`src/rtl/timer_clint_pkg.sv`:
```
// rtl/timer_clint_pkg.sv - shared address map, widths and register decode for the core-local timer
package timer_clint_pkg;

    localparam logic [15:0] CLINT_MSIP_BASE     = 16'h0000;
    localparam logic [15:0] CLINT_MTIMECMP_BASE = 16'h4000;
    localparam logic [15:0] CLINT_CTRL_ADDR     = 16'hBFF0;
    localparam logic [15:0] CLINT_MTIME_ADDR    = 16'hBFF8;

    localparam int CLINT_TIMER_WIDTH = 64;
    localparam int CLINT_PRESC_WIDTH = 16;

    typedef logic [CLINT_TIMER_WIDTH-1:0] timer_t;

    typedef struct packed {
        logic                         en;
        logic [30-CLINT_PRESC_WIDTH:0] rsvd;
        logic [CLINT_PRESC_WIDTH-1:0] div;
    } clint_ctrl_t;

    typedef enum logic [2:0] {
        SEL_NONE,
        SEL_MSIP,
        SEL_CMP_LO,
        SEL_CMP_HI,
        SEL_CTRL,
        SEL_MTIME_LO,
        SEL_MTIME_HI
    } reg_sel_e;

    typedef struct packed {
        reg_sel_e   sel;
        logic [4:0] idx;
    } reg_dec_t;

    // Anything not explicitly mapped (including misaligned addresses and
    // harts beyond num_procs) decodes to SEL_NONE and becomes an error response.
    function automatic reg_dec_t decode_addr(input logic [15:0] addr, input int num_procs);
        reg_dec_t d;
        d.sel = SEL_NONE;
        d.idx = '0;
        if (addr[1:0] == 2'b00) begin
            if (addr == CLINT_CTRL_ADDR) begin
                d.sel = SEL_CTRL;
            end else if (addr == CLINT_MTIME_ADDR) begin
                d.sel = SEL_MTIME_LO;
            end else if (addr == CLINT_MTIME_ADDR + 16'd4) begin
                d.sel = SEL_MTIME_HI;
            end else if (addr < CLINT_MSIP_BASE + 16'(4 * num_procs)) begin
                d.sel = SEL_MSIP;
                d.idx = addr[6:2];
            end else if (addr >= CLINT_MTIMECMP_BASE &&
                         addr < CLINT_MTIMECMP_BASE + 16'(8 * num_procs)) begin
                d.sel = addr[2] ? SEL_CMP_HI : SEL_CMP_LO;
                d.idx = addr[7:3];
            end
        end
        return d;
    endfunction

endpackage

```
`src/rtl/timer_clint_if.sv`:
```
// rtl/timer_clint_if.sv - register request/response port of the core-local timer
interface timer_clint_if;
    logic        req_valid;
    logic        req_ready;
    logic        req_we;
    logic [15:0] req_addr;
    logic [31:0] req_wdata;
    logic        rsp_valid;
    logic        rsp_ready;
    logic [31:0] rsp_rdata;
    logic        rsp_err;

    modport master (
        output req_valid, req_we, req_addr, req_wdata, rsp_ready,
        input  req_ready, rsp_valid, rsp_rdata, rsp_err
    );

    modport slave (
        input  req_valid, req_we, req_addr, req_wdata, rsp_ready,
        output req_ready, rsp_valid, rsp_rdata, rsp_err
    );
endinterface

```
`src/rtl/timer_clint_prescaler.sv`:
```
// rtl/timer_clint_prescaler.sv - mtime tick prescaler, one tick every div+1 enabled cycles
// Ports: clk, rstn (sync active-low), en, div, clr (restart count) -> tick
module timer_clint_prescaler #(
    parameter int PRESC_WIDTH = 16
) (
    input  logic                   clk,
    input  logic                   rstn,
    input  logic                   en,
    input  logic [PRESC_WIDTH-1:0] div,
    input  logic                   clr,
    output logic                   tick
);

    logic [PRESC_WIDTH-1:0] cnt_q, cnt_d;

    assign tick = en && (cnt_q == div);

    always_comb begin
        cnt_d = cnt_q;
        if (clr || tick) begin
            cnt_d = '0;
        end else if (en) begin
            cnt_d = cnt_q + PRESC_WIDTH'(1);
        end
    end

    always_ff @(posedge clk) begin
        if (!rstn) begin
            cnt_q <= '0;
        end else begin
            cnt_q <= cnt_d;
        end
    end

endmodule

```
`src/rtl/timer_clint.sv`:
```
// rtl/timer_clint.sv - core-local timer: mtime, prescaler, per-hart mtimecmp/msip behind a req/rsp port
// Ports: clk, rstn (sync active-low), bus (register req/rsp, slave side),
//        mtime_out (current mtime), timer_int (mtime >= mtimecmp[i]), sw_int (msip[i])
module timer_clint
    import timer_clint_pkg::*;
#(
    parameter int NUM_PROCS   = 4,
    parameter int TIMER_WIDTH = CLINT_TIMER_WIDTH,
    parameter int PRESC_WIDTH = CLINT_PRESC_WIDTH
) (
    input  logic                   clk,
    input  logic                   rstn,
    timer_clint_if.slave           bus,
    output logic [TIMER_WIDTH-1:0] mtime_out,
    output logic [NUM_PROCS-1:0]   timer_int,
    output logic [NUM_PROCS-1:0]   sw_int
);

    logic [TIMER_WIDTH-1:0] mtime_q, mtime_d;
    logic [TIMER_WIDTH-1:0] mtimecmp_q [NUM_PROCS];
    logic [NUM_PROCS-1:0]   msip_q;
    logic [NUM_PROCS-1:0]   timer_int_q;
    logic                   en_q;
    logic [PRESC_WIDTH-1:0] div_q;
    logic                   rsp_valid_q;
    logic [31:0]            rsp_rdata_q;
    logic                   rsp_err_q;

    logic        accept;
    logic        wr;
    logic        tick;
    logic [31:0] rd_data;
    reg_dec_t    dec;

    // Hi words hold only the upper TIMER_WIDTH-32 bits; the rest read as 0.
    function automatic logic [31:0] hi_word(input logic [TIMER_WIDTH-1:0] v);
        return 32'(v >> 32);
    endfunction

    function automatic logic [TIMER_WIDTH-1:0] with_lo(input logic [TIMER_WIDTH-1:0] v,
                                                       input logic [31:0] w);
        return {v[TIMER_WIDTH-1:32], w};
    endfunction

    function automatic logic [TIMER_WIDTH-1:0] with_hi(input logic [TIMER_WIDTH-1:0] v,
                                                       input logic [31:0] w);
        return {w[TIMER_WIDTH-33:0], v[31:0]};
    endfunction

    // A new request can only be taken once the previous response is gone
    // or is being consumed in this same cycle.
    assign bus.req_ready = !(rsp_valid_q && !bus.rsp_ready);
    assign accept        = bus.req_valid && bus.req_ready;
    assign dec           = decode_addr(bus.req_addr, NUM_PROCS);
    assign wr            = accept && bus.req_we && (dec.sel != SEL_NONE);

    timer_clint_prescaler #(
        .PRESC_WIDTH(PRESC_WIDTH)
    ) u_presc (
        .clk (clk),
        .rstn(rstn),
        .en  (en_q),
        .div (div_q),
        .clr (wr && dec.sel == SEL_CTRL),
        .tick(tick)
    );

    always_comb begin
        rd_data = '0;
        case (dec.sel)
            SEL_MSIP: begin
                for (int i = 0; i < NUM_PROCS; i++) begin
                    if (dec.idx == 5'(i)) rd_data = {31'b0, msip_q[i]};
                end
            end
            SEL_CMP_LO: begin
                for (int i = 0; i < NUM_PROCS; i++) begin
                    if (dec.idx == 5'(i)) rd_data = mtimecmp_q[i][31:0];
                end
            end
            SEL_CMP_HI: begin
                for (int i = 0; i < NUM_PROCS; i++) begin
                    if (dec.idx == 5'(i)) rd_data = hi_word(mtimecmp_q[i]);
                end
            end
            SEL_CTRL:     rd_data = {en_q, 31'(div_q)};
            SEL_MTIME_LO: rd_data = mtime_q[31:0];
            SEL_MTIME_HI: rd_data = hi_word(mtime_q);
            default:      rd_data = '0;
        endcase
    end

    // Software writes to mtime win over the tick, and a lo write never carries into hi.
    always_comb begin
        mtime_d = mtime_q;
        if (wr && dec.sel == SEL_MTIME_LO) begin
            mtime_d = with_lo(mtime_q, bus.req_wdata);
        end else if (wr && dec.sel == SEL_MTIME_HI) begin
            mtime_d = with_hi(mtime_q, bus.req_wdata);
        end else if (tick) begin
            mtime_d = mtime_q + TIMER_WIDTH'(1);
        end
    end

    always_ff @(posedge clk) begin
        if (!rstn) begin
            mtime_q     <= '0;
            msip_q      <= '0;
            timer_int_q <= '0;
            en_q        <= 1'b1;
            div_q       <= '0;
            rsp_valid_q <= 1'b0;
            rsp_rdata_q <= '0;
            rsp_err_q   <= 1'b0;
            for (int i = 0; i < NUM_PROCS; i++) mtimecmp_q[i] <= '1;
        end else begin
            mtime_q <= mtime_d;

            for (int i = 0; i < NUM_PROCS; i++) begin
                timer_int_q[i] <= (mtime_q >= mtimecmp_q[i]);
                if (wr && dec.idx == 5'(i)) begin
                    if (dec.sel == SEL_MSIP)   msip_q[i]     <= bus.req_wdata[0];
                    if (dec.sel == SEL_CMP_LO) mtimecmp_q[i] <= with_lo(mtimecmp_q[i], bus.req_wdata);
                    if (dec.sel == SEL_CMP_HI) mtimecmp_q[i] <= with_hi(mtimecmp_q[i], bus.req_wdata);
                end
            end

            if (wr && dec.sel == SEL_CTRL) begin
                en_q  <= bus.req_wdata[31];
                div_q <= bus.req_wdata[PRESC_WIDTH-1:0];
            end

            if (accept) begin
                rsp_valid_q <= 1'b1;
                rsp_err_q   <= (dec.sel == SEL_NONE);
                rsp_rdata_q <= bus.req_we ? 32'b0 : rd_data;
            end else if (bus.rsp_ready) begin
                rsp_valid_q <= 1'b0;
            end
        end
    end

    assign bus.rsp_valid = rsp_valid_q;
    assign bus.rsp_rdata = rsp_rdata_q;
    assign bus.rsp_err   = rsp_err_q;
    assign mtime_out     = mtime_q;
    assign timer_int     = timer_int_q;
    // msip is already a register; exposing it directly gives one cycle from accept.
    assign sw_int        = msip_q;

endmodule

```
`src/flat_wrapper.sv`:
```
// flat-port wrapper written by rule: the top's interface ports become plain ports
module timer_clint_flat import timer_clint_pkg::*;
#(
    parameter int NUM_PROCS   = 4,
    parameter int TIMER_WIDTH = CLINT_TIMER_WIDTH,
    parameter int PRESC_WIDTH = CLINT_PRESC_WIDTH
)
  (clk, rstn, mtime_out, timer_int, sw_int, bus_req_valid, bus_req_we, bus_req_addr, bus_req_wdata, bus_rsp_ready, bus_req_ready, bus_rsp_valid, bus_rsp_rdata, bus_rsp_err);
  timer_clint_if bus_i ();
  input  logic clk;
  input  logic rstn;
  output logic [TIMER_WIDTH-1:0] mtime_out;
  output logic [NUM_PROCS-1:0] timer_int;
  output logic [NUM_PROCS-1:0] sw_int;
  input wire logic [$bits(bus_i.req_valid)-1:0] bus_req_valid;
  input wire logic [$bits(bus_i.req_we)-1:0] bus_req_we;
  input wire logic [$bits(bus_i.req_addr)-1:0] bus_req_addr;
  input wire logic [$bits(bus_i.req_wdata)-1:0] bus_req_wdata;
  input wire logic [$bits(bus_i.rsp_ready)-1:0] bus_rsp_ready;
  output wire logic [$bits(bus_i.req_ready)-1:0] bus_req_ready;
  output wire logic [$bits(bus_i.rsp_valid)-1:0] bus_rsp_valid;
  output wire logic [$bits(bus_i.rsp_rdata)-1:0] bus_rsp_rdata;
  output wire logic [$bits(bus_i.rsp_err)-1:0] bus_rsp_err;
  assign bus_i.req_valid = bus_req_valid;
  assign bus_i.req_we = bus_req_we;
  assign bus_i.req_addr = bus_req_addr;
  assign bus_i.req_wdata = bus_req_wdata;
  assign bus_i.rsp_ready = bus_rsp_ready;
  assign bus_req_ready = bus_i.req_ready;
  assign bus_rsp_valid = bus_i.rsp_valid;
  assign bus_rsp_rdata = bus_i.rsp_rdata;
  assign bus_rsp_err = bus_i.rsp_err;
  timer_clint #(.NUM_PROCS(NUM_PROCS), .TIMER_WIDTH(TIMER_WIDTH), .PRESC_WIDTH(PRESC_WIDTH)) u_core (.clk(clk), .rstn(rstn), .bus(bus_i), .mtime_out(mtime_out), .timer_int(timer_int), .sw_int(sw_int));
endmodule
```
`config.mk`:
```
export PLATFORM = asap7
export DESIGN_NAME = timer_clint_flat
export DESIGN_NICKNAME = d
export VERILOG_FILES = /design/src/rtl/timer_clint_pkg.sv /design/src/rtl/timer_clint_if.sv /design/src/rtl/timer_clint_prescaler.sv /design/src/rtl/timer_clint.sv /design/src/flat_wrapper.sv
export SDC_FILE = /design/constraint.sdc
export NUM_CORES = 1
export LEC_CHECK = 0
export BUFFER_PORTS_ARGS = -buffer_cell BUFx2_ASAP7_75t_R
export CORE_ASPECT_RATIO = 0.75
export CORE_MARGIN = 1
export CORE_UTILIZATION = 67
export CORNER = TC
export CTS_CLUSTER_DIAMETER = 20
export DETAILED_ROUTE_END_ITERATION = 12
export GPL_ROUTABILITY_DRIVEN = 1
export PLACE_DENSITY_LB_ADDON = 0.1
export RECOVER_POWER = 25
export SYNTH_ARGS = -nofsm -noshare
export SYNTH_HDL_FRONTEND = slang
export SYNTH_SLANG_ARGS = --single-unit
```
`constraint.sdc`:
```
# times in ps, capacitances in fF
create_clock -name clk -period 970 [get_ports clk]
set_clock_uncertainty 20 [all_clocks]
set_input_delay 48.5 -clock clk [delete_from_list [all_inputs] [get_ports clk]]
set_output_delay 48.5 -clock clk [all_outputs]
set_load 1 [all_outputs]
```
==> run metrics, run 1 <==
status finished clean; Reg2Reg Depth 9; Netlist cell types 39; Crit path required time 1037 ps; Pleak 416.9 nW; CTS root buf BUFx8; Worst slew margin 0.09700; Max stage delay cell, worst path OR4x1; post-synth top area share 0.3076; initial DRC count 994; switching pwr 0.0002061 W; Finish-stage setup viols 0; unrepaired setup endpoints after global routing false; vias in the first global route 26,730; CTS Buf Count 22; M3 WL post-DR 4959 um; via/cell ratio 9.863; Synth async-reset ratio 0; crit path time final 637.3 ps; IO buf count 159; Pint 0.0006701 W; CTS sink count 395; Initial Util 0.6780; Wirelength per Cell 3.632 um; Crit Path Max Fanout 36; post-synth top area cell DFFHQNx1; Worst setup SP type input pin; Core ar. 552.2 um2; GRT Overall Usage 0.2030; final worst-path cycle share 0.6570; total power 0.0008766 W; Clk Latency, worst-skew pair 99 ps; post-route antenna net violation count 0; setup bufs post-CTS 0; f_max 1569 MHz; Synth Net Count 3,060; Worst-path clk slew 18 ps; most area-consuming cells after synthesis DFFHQNx1, OA21x2, OA211x2; Slew @ Worst Pin 289.0 ps; layout net count 3,076; antenna cells 0; simple-gate share of the synthesized area 0.1719; register bit count reported by yosys 395; Post-route DRC 0; adder-cell share of the synthesized area 0.01857; Die W 29.30 um; Gate Count Post-Synth 3,007; standard-cell rows 75; Clk pwr share 0.400; Critical Path End Type flop; Final Hold Vio Count 0; sequential power share 0.550; main combinational cell family by area after synthesis compound AO/OA/AOI/OAI gates; register area share after synthesis 0.3076; total I/O pin count 160; CTS tree built; largest net degree at the start of global routing 101; synth warn 1; die area 658.4 um2; syn avg cell area 0.1245 um2; IR Drop Worst-Case VDD 0.002639 V; final wirelength 11,710 um; setup_tns 0 ps; min-delay worst type in -> reg; Largest stage delay, worst path 145 ps; Area growth, synth to finish 3.583%; first-pass GRT wire length 16,490 um; H-Tree Depth 1; die height 22.47 um; worst setup path class in -> reg; wire length on M4 2806 um; wire length on M2 3503 um; Clock Path Buffers 3; top layer reached by signal wires M6; Detailed Routing Iterations Pass 1 5; HPWL after DPL 7993 um; crit-path cells BUFx2 > AND4x1 > AND5x1 > AO21x1 > OR4x1 > OR3x1 > BUFx3 > AND3x1 > INVx1 > OA21x2; grt ovf 0; CP arrival 704 ps; maxcap violations 0; switch share 0.2351; hold depth 4; pwr dens 2260 nW/um2; Post-synth top flop DFFHQNx1; ratio of cells with drive above 1 in the final layout 0.4119; total number of vias 31,810; Cell Area, Synth 374.4 um2; Routability Congestion 0.6515; post-synthesis compound-gate area fraction 0.3489; combinational share of power 0.050; xor/xnor share of the synthesized area 0.06339; fin. max-slew vios 0
## flip-flops by register name (all words and copies together) (netlist names)
signal                count
u_core.mtimecmp_q       256
u_core.mtime_out         64
u_core.bus.rsp_rdata     32
u_core.div_q             16
u_core.u_presc.cnt_q     16
u_core.sw_int             4
u_core.timer_int          4
u_core.bus.rsp_err        1
u_core.bus.rsp_valid      1
u_core.en_q               1
## cells by family (layout without fill, tap and decap cells)
logic type	count (synthesis)	count (layout)
AO/OA/AOI/OAI	1117	1117
AND/OR/NAND/NOR	715	715
buffers and inverters	579	609
flip-flops	395	395
XOR/XNOR	148	148
adder cells (fa/ha/maj)	53	53
## synth_stat cells, types with 3 or more instances
library cell	n
AND3x1	181
AOI22x1	35
NOR3x1	4
OA33x2	14
MAJx2	53
AO32x1	15
AOI221x1	10
INVx1	304
OA21x2	317
OAI22x1	25
XNOR2x2	126
AND5x1	7
NOR2x1	37
NAND2x1	192
OA22x2	33
OR5x1	7
AO22x1	72
BUFx2	270
OA222x2	43
OAI21x1	30
AO221x1	68
OR2x2	44
BUFx3	3
OR3x1	81
DFFHQNx1	395
OA211x2	188
OR4x1	36
AND4x1	23
AOI21x1	80
AO21x1	179
AOI211x1	4
AND2x2	99
XOR2x2	22
## cell type report
type | instances | area (um2)
clock inverters | 2 | 0.1750
fillers | 2798 | 164.4
well taps | 188 | 5.482
repair buffers | 267 | 19.80
multi-input cells | 2033 | 225.5
flip-flops and latches | 395 | 115.2
clock buffers | 36 | 8.369
inverters | 304 | 13.30
## worst max-delay path, delay by kind of cell
family	cells	cell delay (ps)
compound gates	2	112
buf+inv	3	106
simple gates	5	412
## routing by layer
| metal | GRT usage | up-vias |
|---|---|---|
| M7 | 0 | - |
| M6 | 0.005982 | 0 |
| M5 | 0.03536 | 56 |
| M4 | 0.1421 | 473 |
| M3 | 0.3629 | 3789 |
| M2 | 0.4598 | 16680 |
| M1 | - | 10810 |
## final timing paths
path                                              start                       to  slack (ps)
worst max register to register  u_core.u_presc.cnt_q[4]     u_core.mtime_out[19]         364
worst min register to register  u_core.bus.rsp_rdata[6]  u_core.bus.rsp_rdata[6]          33
worst max-delay path                    bus_req_addr[4]  u_core.mtimecmp_q[3][0]         333
worst min-delay path                  bus_req_wdata[17]     u_core.mtime_out[49]           5
## per-stage QoR
step | worst slack (ps) | utilization | instance area (um2) | instances | hold slack [ps]
2_1_floorplan | 510.8 | - | 374.4 | 3007 | 30.18
3_3_place_gp | 301.7 | 0.6754 | 372.9 | 3097 | 31.76
3_5_place_dp | 283.9 | 0.6754 | 372.9 | 3097 | 32.43
4_1_cts | 377.6 | 0.7023 | 387.8 | 3222 | 0.1724
5_1_grt | 336.2 | 0.7023 | 387.8 | 3225 | 3.741
6_report | 332.7 | 0.7023 | 387.8 | 3225 | 5.209
## power by group through the flow
stage,Clock [W],Sequential [W],Combinational (W)
after floorplan,0,0.000499,0.0000272
after global placement,0,0.000499,0.0000348
after detailed placement,0,0.000499,0.0000352
after CTS,0.000346,0.000483,0.0000425
after global routing,0.000359,0.000481,0.0000448
final,0.000351,0.000482,0.0000441
## repair_timing
action	in CTS	in global routing
endpoints found under the hold margin	277	4
hold buffers	87	3
resized for setup	0	0
## placed cells by master, fill, tap and decap left out, drive strengths merged, types with 4 or more instances in the layout
cell type	n
AND2	99
AND3	181
AND4	23
AND5	8
AO21	179
AO22	72
AO221	68
AO32	15
AOI21	80
AOI211	4
AOI22	35
AOI221	10
BUF	303
DFFHQN	395
INV	306
MAJ	53
NAND2	192
NOR2	37
NOR3	4
OA21	317
OA211	188
OA22	33
OA222	43
OA33	14
OAI21	30
OAI22	25
OR2	44
OR3	83
OR4	37
OR5	7
XNOR2	126
XOR2	22
(Power assumes the default switching activity.)
==> inputs of run 2 (changes only) <==
--- a/config.mk
+++ b/config.mk
@@ -5,10 +5,11 @@
 export SDC_FILE = /design/constraint.sdc
 export NUM_CORES = 1
 export LEC_CHECK = 0
+export ABC_AREA = 1
 export BUFFER_PORTS_ARGS = -buffer_cell BUFx2_ASAP7_75t_R
 export CORE_ASPECT_RATIO = 0.75
 export CORE_MARGIN = 1
-export CORE_UTILIZATION = 67
+export CORE_UTILIZATION = 57
 export CORNER = TC
 export CTS_CLUSTER_DIAMETER = 20
 export DETAILED_ROUTE_END_ITERATION = 12
==> constraint.sdc (replaced) <==
# times in ps, capacitances in fF
create_clock -name clk -period 540 [get_ports clk]
set_clock_uncertainty 20 [all_clocks]
set_input_delay 27 -clock clk [delete_from_list [all_inputs] [get_ports clk]]
set_output_delay 27 -clock clk [all_outputs]
set_load 1 [all_outputs]
==> run 2 against run 1 <==
Utilization down 8.6 points. Sequential power up 85%. Clock-buffer cell count unchanged. Clock power up 99%. Die area up 41%. Flip-flop and latch count unchanged. Power up 100%. Cell count up 36%. Non-clock buffer count up 190. Highest routed layer unchanged. Routed wire length up 12%. Via count up 14%.
==> run metrics, run 2 <==
Cell Area, Synth 460.2 um2; Crit path required time 604 ps; Synth top cells by count INVx1, NAND2x1, OAI21x1, DFFHQNx1, NOR2x1; syn avg cell area 0.1165 um2; wire length on M4 2384 um; die height 26.61 um; synth warn 1; IR Drop Worst-Case VDD 0.003637 V; Clk Latency, worst-skew pair 100 ps; Wirelength per Cell 2.999 um; GRT Overall Usage 0.1652; Synth async-reset ratio 0; Reg2Reg Depth 12; largest register by flop count u_core.mtimecmp_q; Netlist cell types 37; Clock Path Buffers 3; worst setup path class reg -> reg; Final Hold Vio Count 0; pwr dens 3636 nW/um2; H-Tree Depth 1; switch share 0.2680; Post-synth top flop DFFHQNx1; hold slack 0.5195 ps; Detailed Routing Iterations Pass 1 4; switching pwr 0.0004784 W; crit path time final 474.1 ps; IO buf count 159; sequential power share 0.501; die area 926.3 um2; Area growth, synth to finish 6.659%; layout net count 4,188; f_max 2109 MHz; standard-cell rows 90; M3 WL post-DR 5331 um; fin. max-slew vios 0; Crit Path Max Fanout 7; min-delay worst type in -> reg; total I/O pin count 160; commonest non-fill, non-tap cell in the layout INVx1; status finished clean; CP arrival 538 ps; Worst setup SP type flop; Core ar. 796.5 um2; worst slack, placed 34.03 ps; grt ovf 0; Initial Util 0.5778; Post-route DRC 0; Die W 34.81 um; setup_tns 0 ps; CTS tree built; CTS Buf Count 23; FF/Latch Area 115.2 um2; largest net degree at the start of global routing 77; CP Launch Point u_core.mtime_out[1]; Post-CTS Resized 0; HPWL after DPL 10,060 um; register bit count reported by yosys 395; top-count cell post-synth INVx1; Gate Count Post-Synth 3,950; Synth Net Count 4,003; maxcap violations 0; most area-consuming cells after synthesis DFFHQNx1, OAI21x1, NAND2x1; post-synth top area share 0.2503; final worst-path cycle share 0.8779; register area share after synthesis 0.2503; first-pass GRT wire length 18,670 um; wire length on M2 5205 um; Worst-path clk slew 21 ps; ratio of cells with drive above 1 in the final layout 0.2236; antenna cells 0; Critical Path End Type flop; Slew @ Worst Pin 252.2 ps; Pint 0.001306 W; r2r setup slk 66 ps; CTS sink count 395; unrepaired setup endpoints after global routing false; post-synth top area cell DFFHQNx1; final wirelength 13,130 um; Clk pwr share 0.391; area of the multi-input gates 299.1 um2; Pleak 462.1 nW; Routability Congestion 0.6500; vias in the first global route 29,920; total power 0.001785 W; final worst slack 65.92 ps; post-route antenna net violation count 0; fill cell count 4,603; combinational share of power 0.108; via/cell ratio 8.248; total number of vias 36,100; CTS root buf BUFx8; initial DRC count 540; most frequent cells in the layout INVx1, NAND2x1, OAI21x1, DFFHQNx1, NOR2x1; max reg flops 256; Worst slew margin 0.2117; crit path to u_core.mtime_out[32]; Finish-stage setup viols 0; Worst R2R Start u_core.mtime_out[1]; FF-to-FF End u_core.mtime_out[32]
## run 2: how the worst min path moves through the flow
stage	startpoint	end	slack, ps	cells past startpoint
4_1_cts	bus_req_wdata[16]	u_core.mtimecmp_q[0][16]	0.03	6
2_1_floorplan	bus_rsp_ready	u_core.bus.rsp_valid	26	2
5_1_grt	bus_req_wdata[23]	u_core.mtimecmp_q[0][23]	2	6
3_3_place_gp	u_core.mtimecmp_q[3][32]	u_core.mtimecmp_q[3][32]	37	1
6_report	bus_req_wdata[23]	u_core.mtimecmp_q[0][23]	0.5	6
3_5_place_dp	u_core.mtimecmp_q[3][32]	u_core.mtimecmp_q[3][32]	36	1
## run 2: routing by layer
| metal | up-vias | GRT usage | share of wire |
|---|---|---|---|
| M3 | 2909 | 0.2801 | 0.41 |
| M6 | 0 | 0 | 0.00023 |
| M4 | 226 | 0.07142 | 0.18 |
| M1 | 13340 | - | - |
| M7 | - | 0 | 0 |
| M2 | 19630 | 0.4457 | 0.40 |
| M5 | 4 | 0.01479 | 0.015 |
## run 2: critical path: stages (launching register included)
cell,delay [ps]
DFFHQNx1,72
NOR2x1,30
NAND2x1,31
NOR2x1,39
NAND2x1,39
NOR2x1,47
BUFx3,42
AND3x1,35
NAND2x1,21
XOR2x2,31
OAI21x1,14
NOR2x1,19
NOR2x1,13
## run 2: area by class of cell
type,instances,share of cell area
multi-input combinational,2728,0.6094
sequential,395,0.2346
timing repair buffer,457,0.07514
inverter,530,0.04752
clock buffer,36,0.01910
tap,226,0.01342
clock inverter,5,0.0008019
## run 2: logic make-up (layout without fill, tap and decap cells)
| group | count (synthesis) | in the layout | share of synthesized area |
|---|---|---|---|
| buffers and inverters | 827 | 1028 | 0.09969 |
| adder cells (fa/ha/maj) | 37 | 37 | 0.01055 |
| AO/OA/AOI/OAI | 1259 | 1259 | 0.3159 |
| AND/OR/NAND/NOR | 1303 | 1303 | 0.2786 |
| XOR/XNOR | 129 | 129 | 0.04495 |
| flip-flops | 395 | 395 | 0.2503 |
## run 2: power groups by stage
stage | combinational [W] | clock (W) | sequential [W]
detailed placement | 0.000171 | 0 | 0.000924
finish | 0.000193 | 0.000698 | 0.000894
global route | 0.000200 | 0.000720 | 0.000893
floorplan | 0.000144 | 0 | 0.000920
CTS | 0.000190 | 0.000696 | 0.000896
global placement | 0.000170 | 0 | 0.000924
## run 2: repair_timing
action	CTS	global route
hold buffers	165	0
hold endpoints to repair	339	0
setup buffers	0	0
## run 2: stage by stage
step,std cells,utilization,cell area [um2]
floorplan,3950,-,460.2
global placement,4170,0.5892,469.3
detailed placement,4170,0.5892,469.3
CTS,4376,0.6166,491.1
global route,4377,0.6163,490.9
finish,4377,0.6163,490.9
==> inputs of run 3 (changes only) <==
--- a/config.mk
+++ b/config.mk
@@ -14,6 +14,7 @@
 export CTS_CLUSTER_DIAMETER = 20
 export DETAILED_ROUTE_END_ITERATION = 12
 export GPL_ROUTABILITY_DRIVEN = 1
+export HOLD_SLACK_MARGIN = 5.0
 export PLACE_DENSITY_LB_ADDON = 0.1
 export RECOVER_POWER = 25
 export SYNTH_ARGS = -nofsm -noshare
==> run 3 against run 2 <==
Combinational power about the same. Design area increased by 0.42%. Critical path type unchanged. Via count increased by 0.42%. Sequential share of layout area decreased by 0.097 points. Critical endpoint unchanged.
==> run metrics, run 3 (synthesized netlist as in run 2, its figures left out) <==
die height 26.61 um; final worst slack 66.88 ps; Final Hold Vio Count 0; Area growth, synth to finish 7.102%; standard-cell rows 90; commonest non-fill, non-tap cell in the layout INVx1; CP arrival 538 ps; CTS root buf BUFx8; Routability Congestion 0.6500; status finished clean; via/cell ratio 8.230; HPWL after DPL 10,060 um; pwr dens 3627 nW/um2; most used cell along the critical path NOR2x1; final wirelength 13,070 um; IR Drop Worst-Case VDD 0.003630 V; total I/O pin count 160; total number of vias 36,260; worst setup path class reg -> reg; sequential power share 0.500; GRT Overall Usage 0.1644; antenna cells 0; Pleak 464.2 nW; Clock Path Buffers 3; H-Tree Depth 1; Initial Util 0.5778; Largest stage delay, worst path 71 ps; Detailed Routing Iterations Pass 1 4; CTS sink count 395; non-filler cells, final 4,405; Slew @ Worst Pin 245.2 ps; ratio of cells with drive above 1 in the final layout 0.2288; Reg2Reg Depth 12; most frequent cells in the layout INVx1, NAND2x1, OAI21x1, DFFHQNx1, BUFx2; Post-route DRC 0; maxcap violations 0; layout net count 4,216; worst slack, placed 34.03 ps; hold depth 6; largest net degree at the start of global routing 77; Wirelength per Cell 2.967 um; Worst slew margin 0.2338; total power 0.001788 W; initial DRC count 572; Core ar. 796.5 um2; crit-path cells NOR2x1 > NAND2x1 > NOR2x1 > NAND2x1 > NOR2x1 > BUFx3 > AND3x1 > NAND2x1 > XOR2x2 > OAI21x1 > NOR2x1 > NOR2x1; Worst-path clk slew 18 ps; switch share 0.2676; combinational share of power 0.109; first-pass GRT wire length 18,630 um; unrepaired setup endpoints after global routing false; Crit path required time 605 ps; vias in the first global route 30,030; fin. max-slew vios 0; Die W 34.81 um; f_max 2114 MHz; switching pwr 0.0004785 W; crit path time final 473.1 ps; Max stage delay cell, worst path DFFHQNx1; min-delay worst type in -> reg; Worst setup SP type flop; largest register by flop count u_core.mtimecmp_q; Clk Latency, worst-skew pair 100 ps; final worst-path cycle share 0.8762; CTS tree built; Finish-stage setup viols 0; delay-heaviest family, CP simple AND/OR/NAND/NOR gates; setup bufs post-CTS 0; Clk pwr share 0.391; Crit Path Max Fanout 7; placed cell area 469.3 um2; die area 926.3 um2; grt ovf 0; max reg flops 256; placed cell count 4,170; Pint 0.001309 W; final instance area 492.9 um2; Critical Path End Type flop; CP Depth 12; IO buf count 159; CTS Buf Count 23; CP bufs+invs 1; setup_tns 0 ps; post-route antenna net violation count 0; fill cell count 4,593
-- run 3: routing by layer --
layer  wire length, um  global-route usage
M7                   0                   0
M6                   8                   0
M5                 190             0.01435
M4                2319             0.06404
M3                5364              0.2819
M2                5187              0.4469
-- run 3: stage by stage --
step | hold slack [ps] | utilization
global route | 7.542 | 0.6189
CTS | 5.835 | 0.6192
finish | 8.621 | 0.6189
floorplan | 26.44 | -
detailed placement | 36.48 | 0.5892
global placement | 37.33 | 0.5892
-- run 3: path summary, 6_finish.rpt --
path,startpoint,end,slack (ps)
min reg2reg,u_core.mtimecmp_q[3][32],u_core.mtimecmp_q[3][32],39
max,u_core.mtime_out[1],u_core.mtime_out[32],67
min,bus_req_wdata[15],u_core.mtimecmp_q[1][15],9
max reg2reg,u_core.mtime_out[1],u_core.mtime_out[32],67
-- run 3: area by class of cell --
class                   instances  area, um2  share of cell area
multi-input cells            2728      299.1              0.6069
clock inverters                 5     0.3937           0.0007986
inverters                     530      23.33             0.04732
clock buffers                  36      9.375             0.01902
well taps                     226      6.590             0.01337
flip-flops and latches        395      115.2              0.2337
repair buffers                485      38.93             0.07897
-- run 3: worst min-delay path, stage by stage --
cell and delay (ps):
BUFx2 15, BUFx2 17, BUFx2 19, BUFx2 30, NOR3x1 18, OAI21x1 10
-- run 3: repair_timing --
action / CTS / global route
endpoints found under the hold margin: 368 / 0
gates resized for setup: 0 / 0
hold buffers: 193 / 0
-- run 3: power groups by stage --
stage          clock network (W)  registers (W)  logic [W]
3_3_place_gp                   0       0.000924   0.000170
3_5_place_dp                   0       0.000924   0.000171
6_report                0.000698       0.000894   0.000195
4_1_cts                 0.000696       0.000896   0.000193
2_1_floorplan                  0       0.000920   0.000144
5_1_grt                 0.000720       0.000893   0.000203
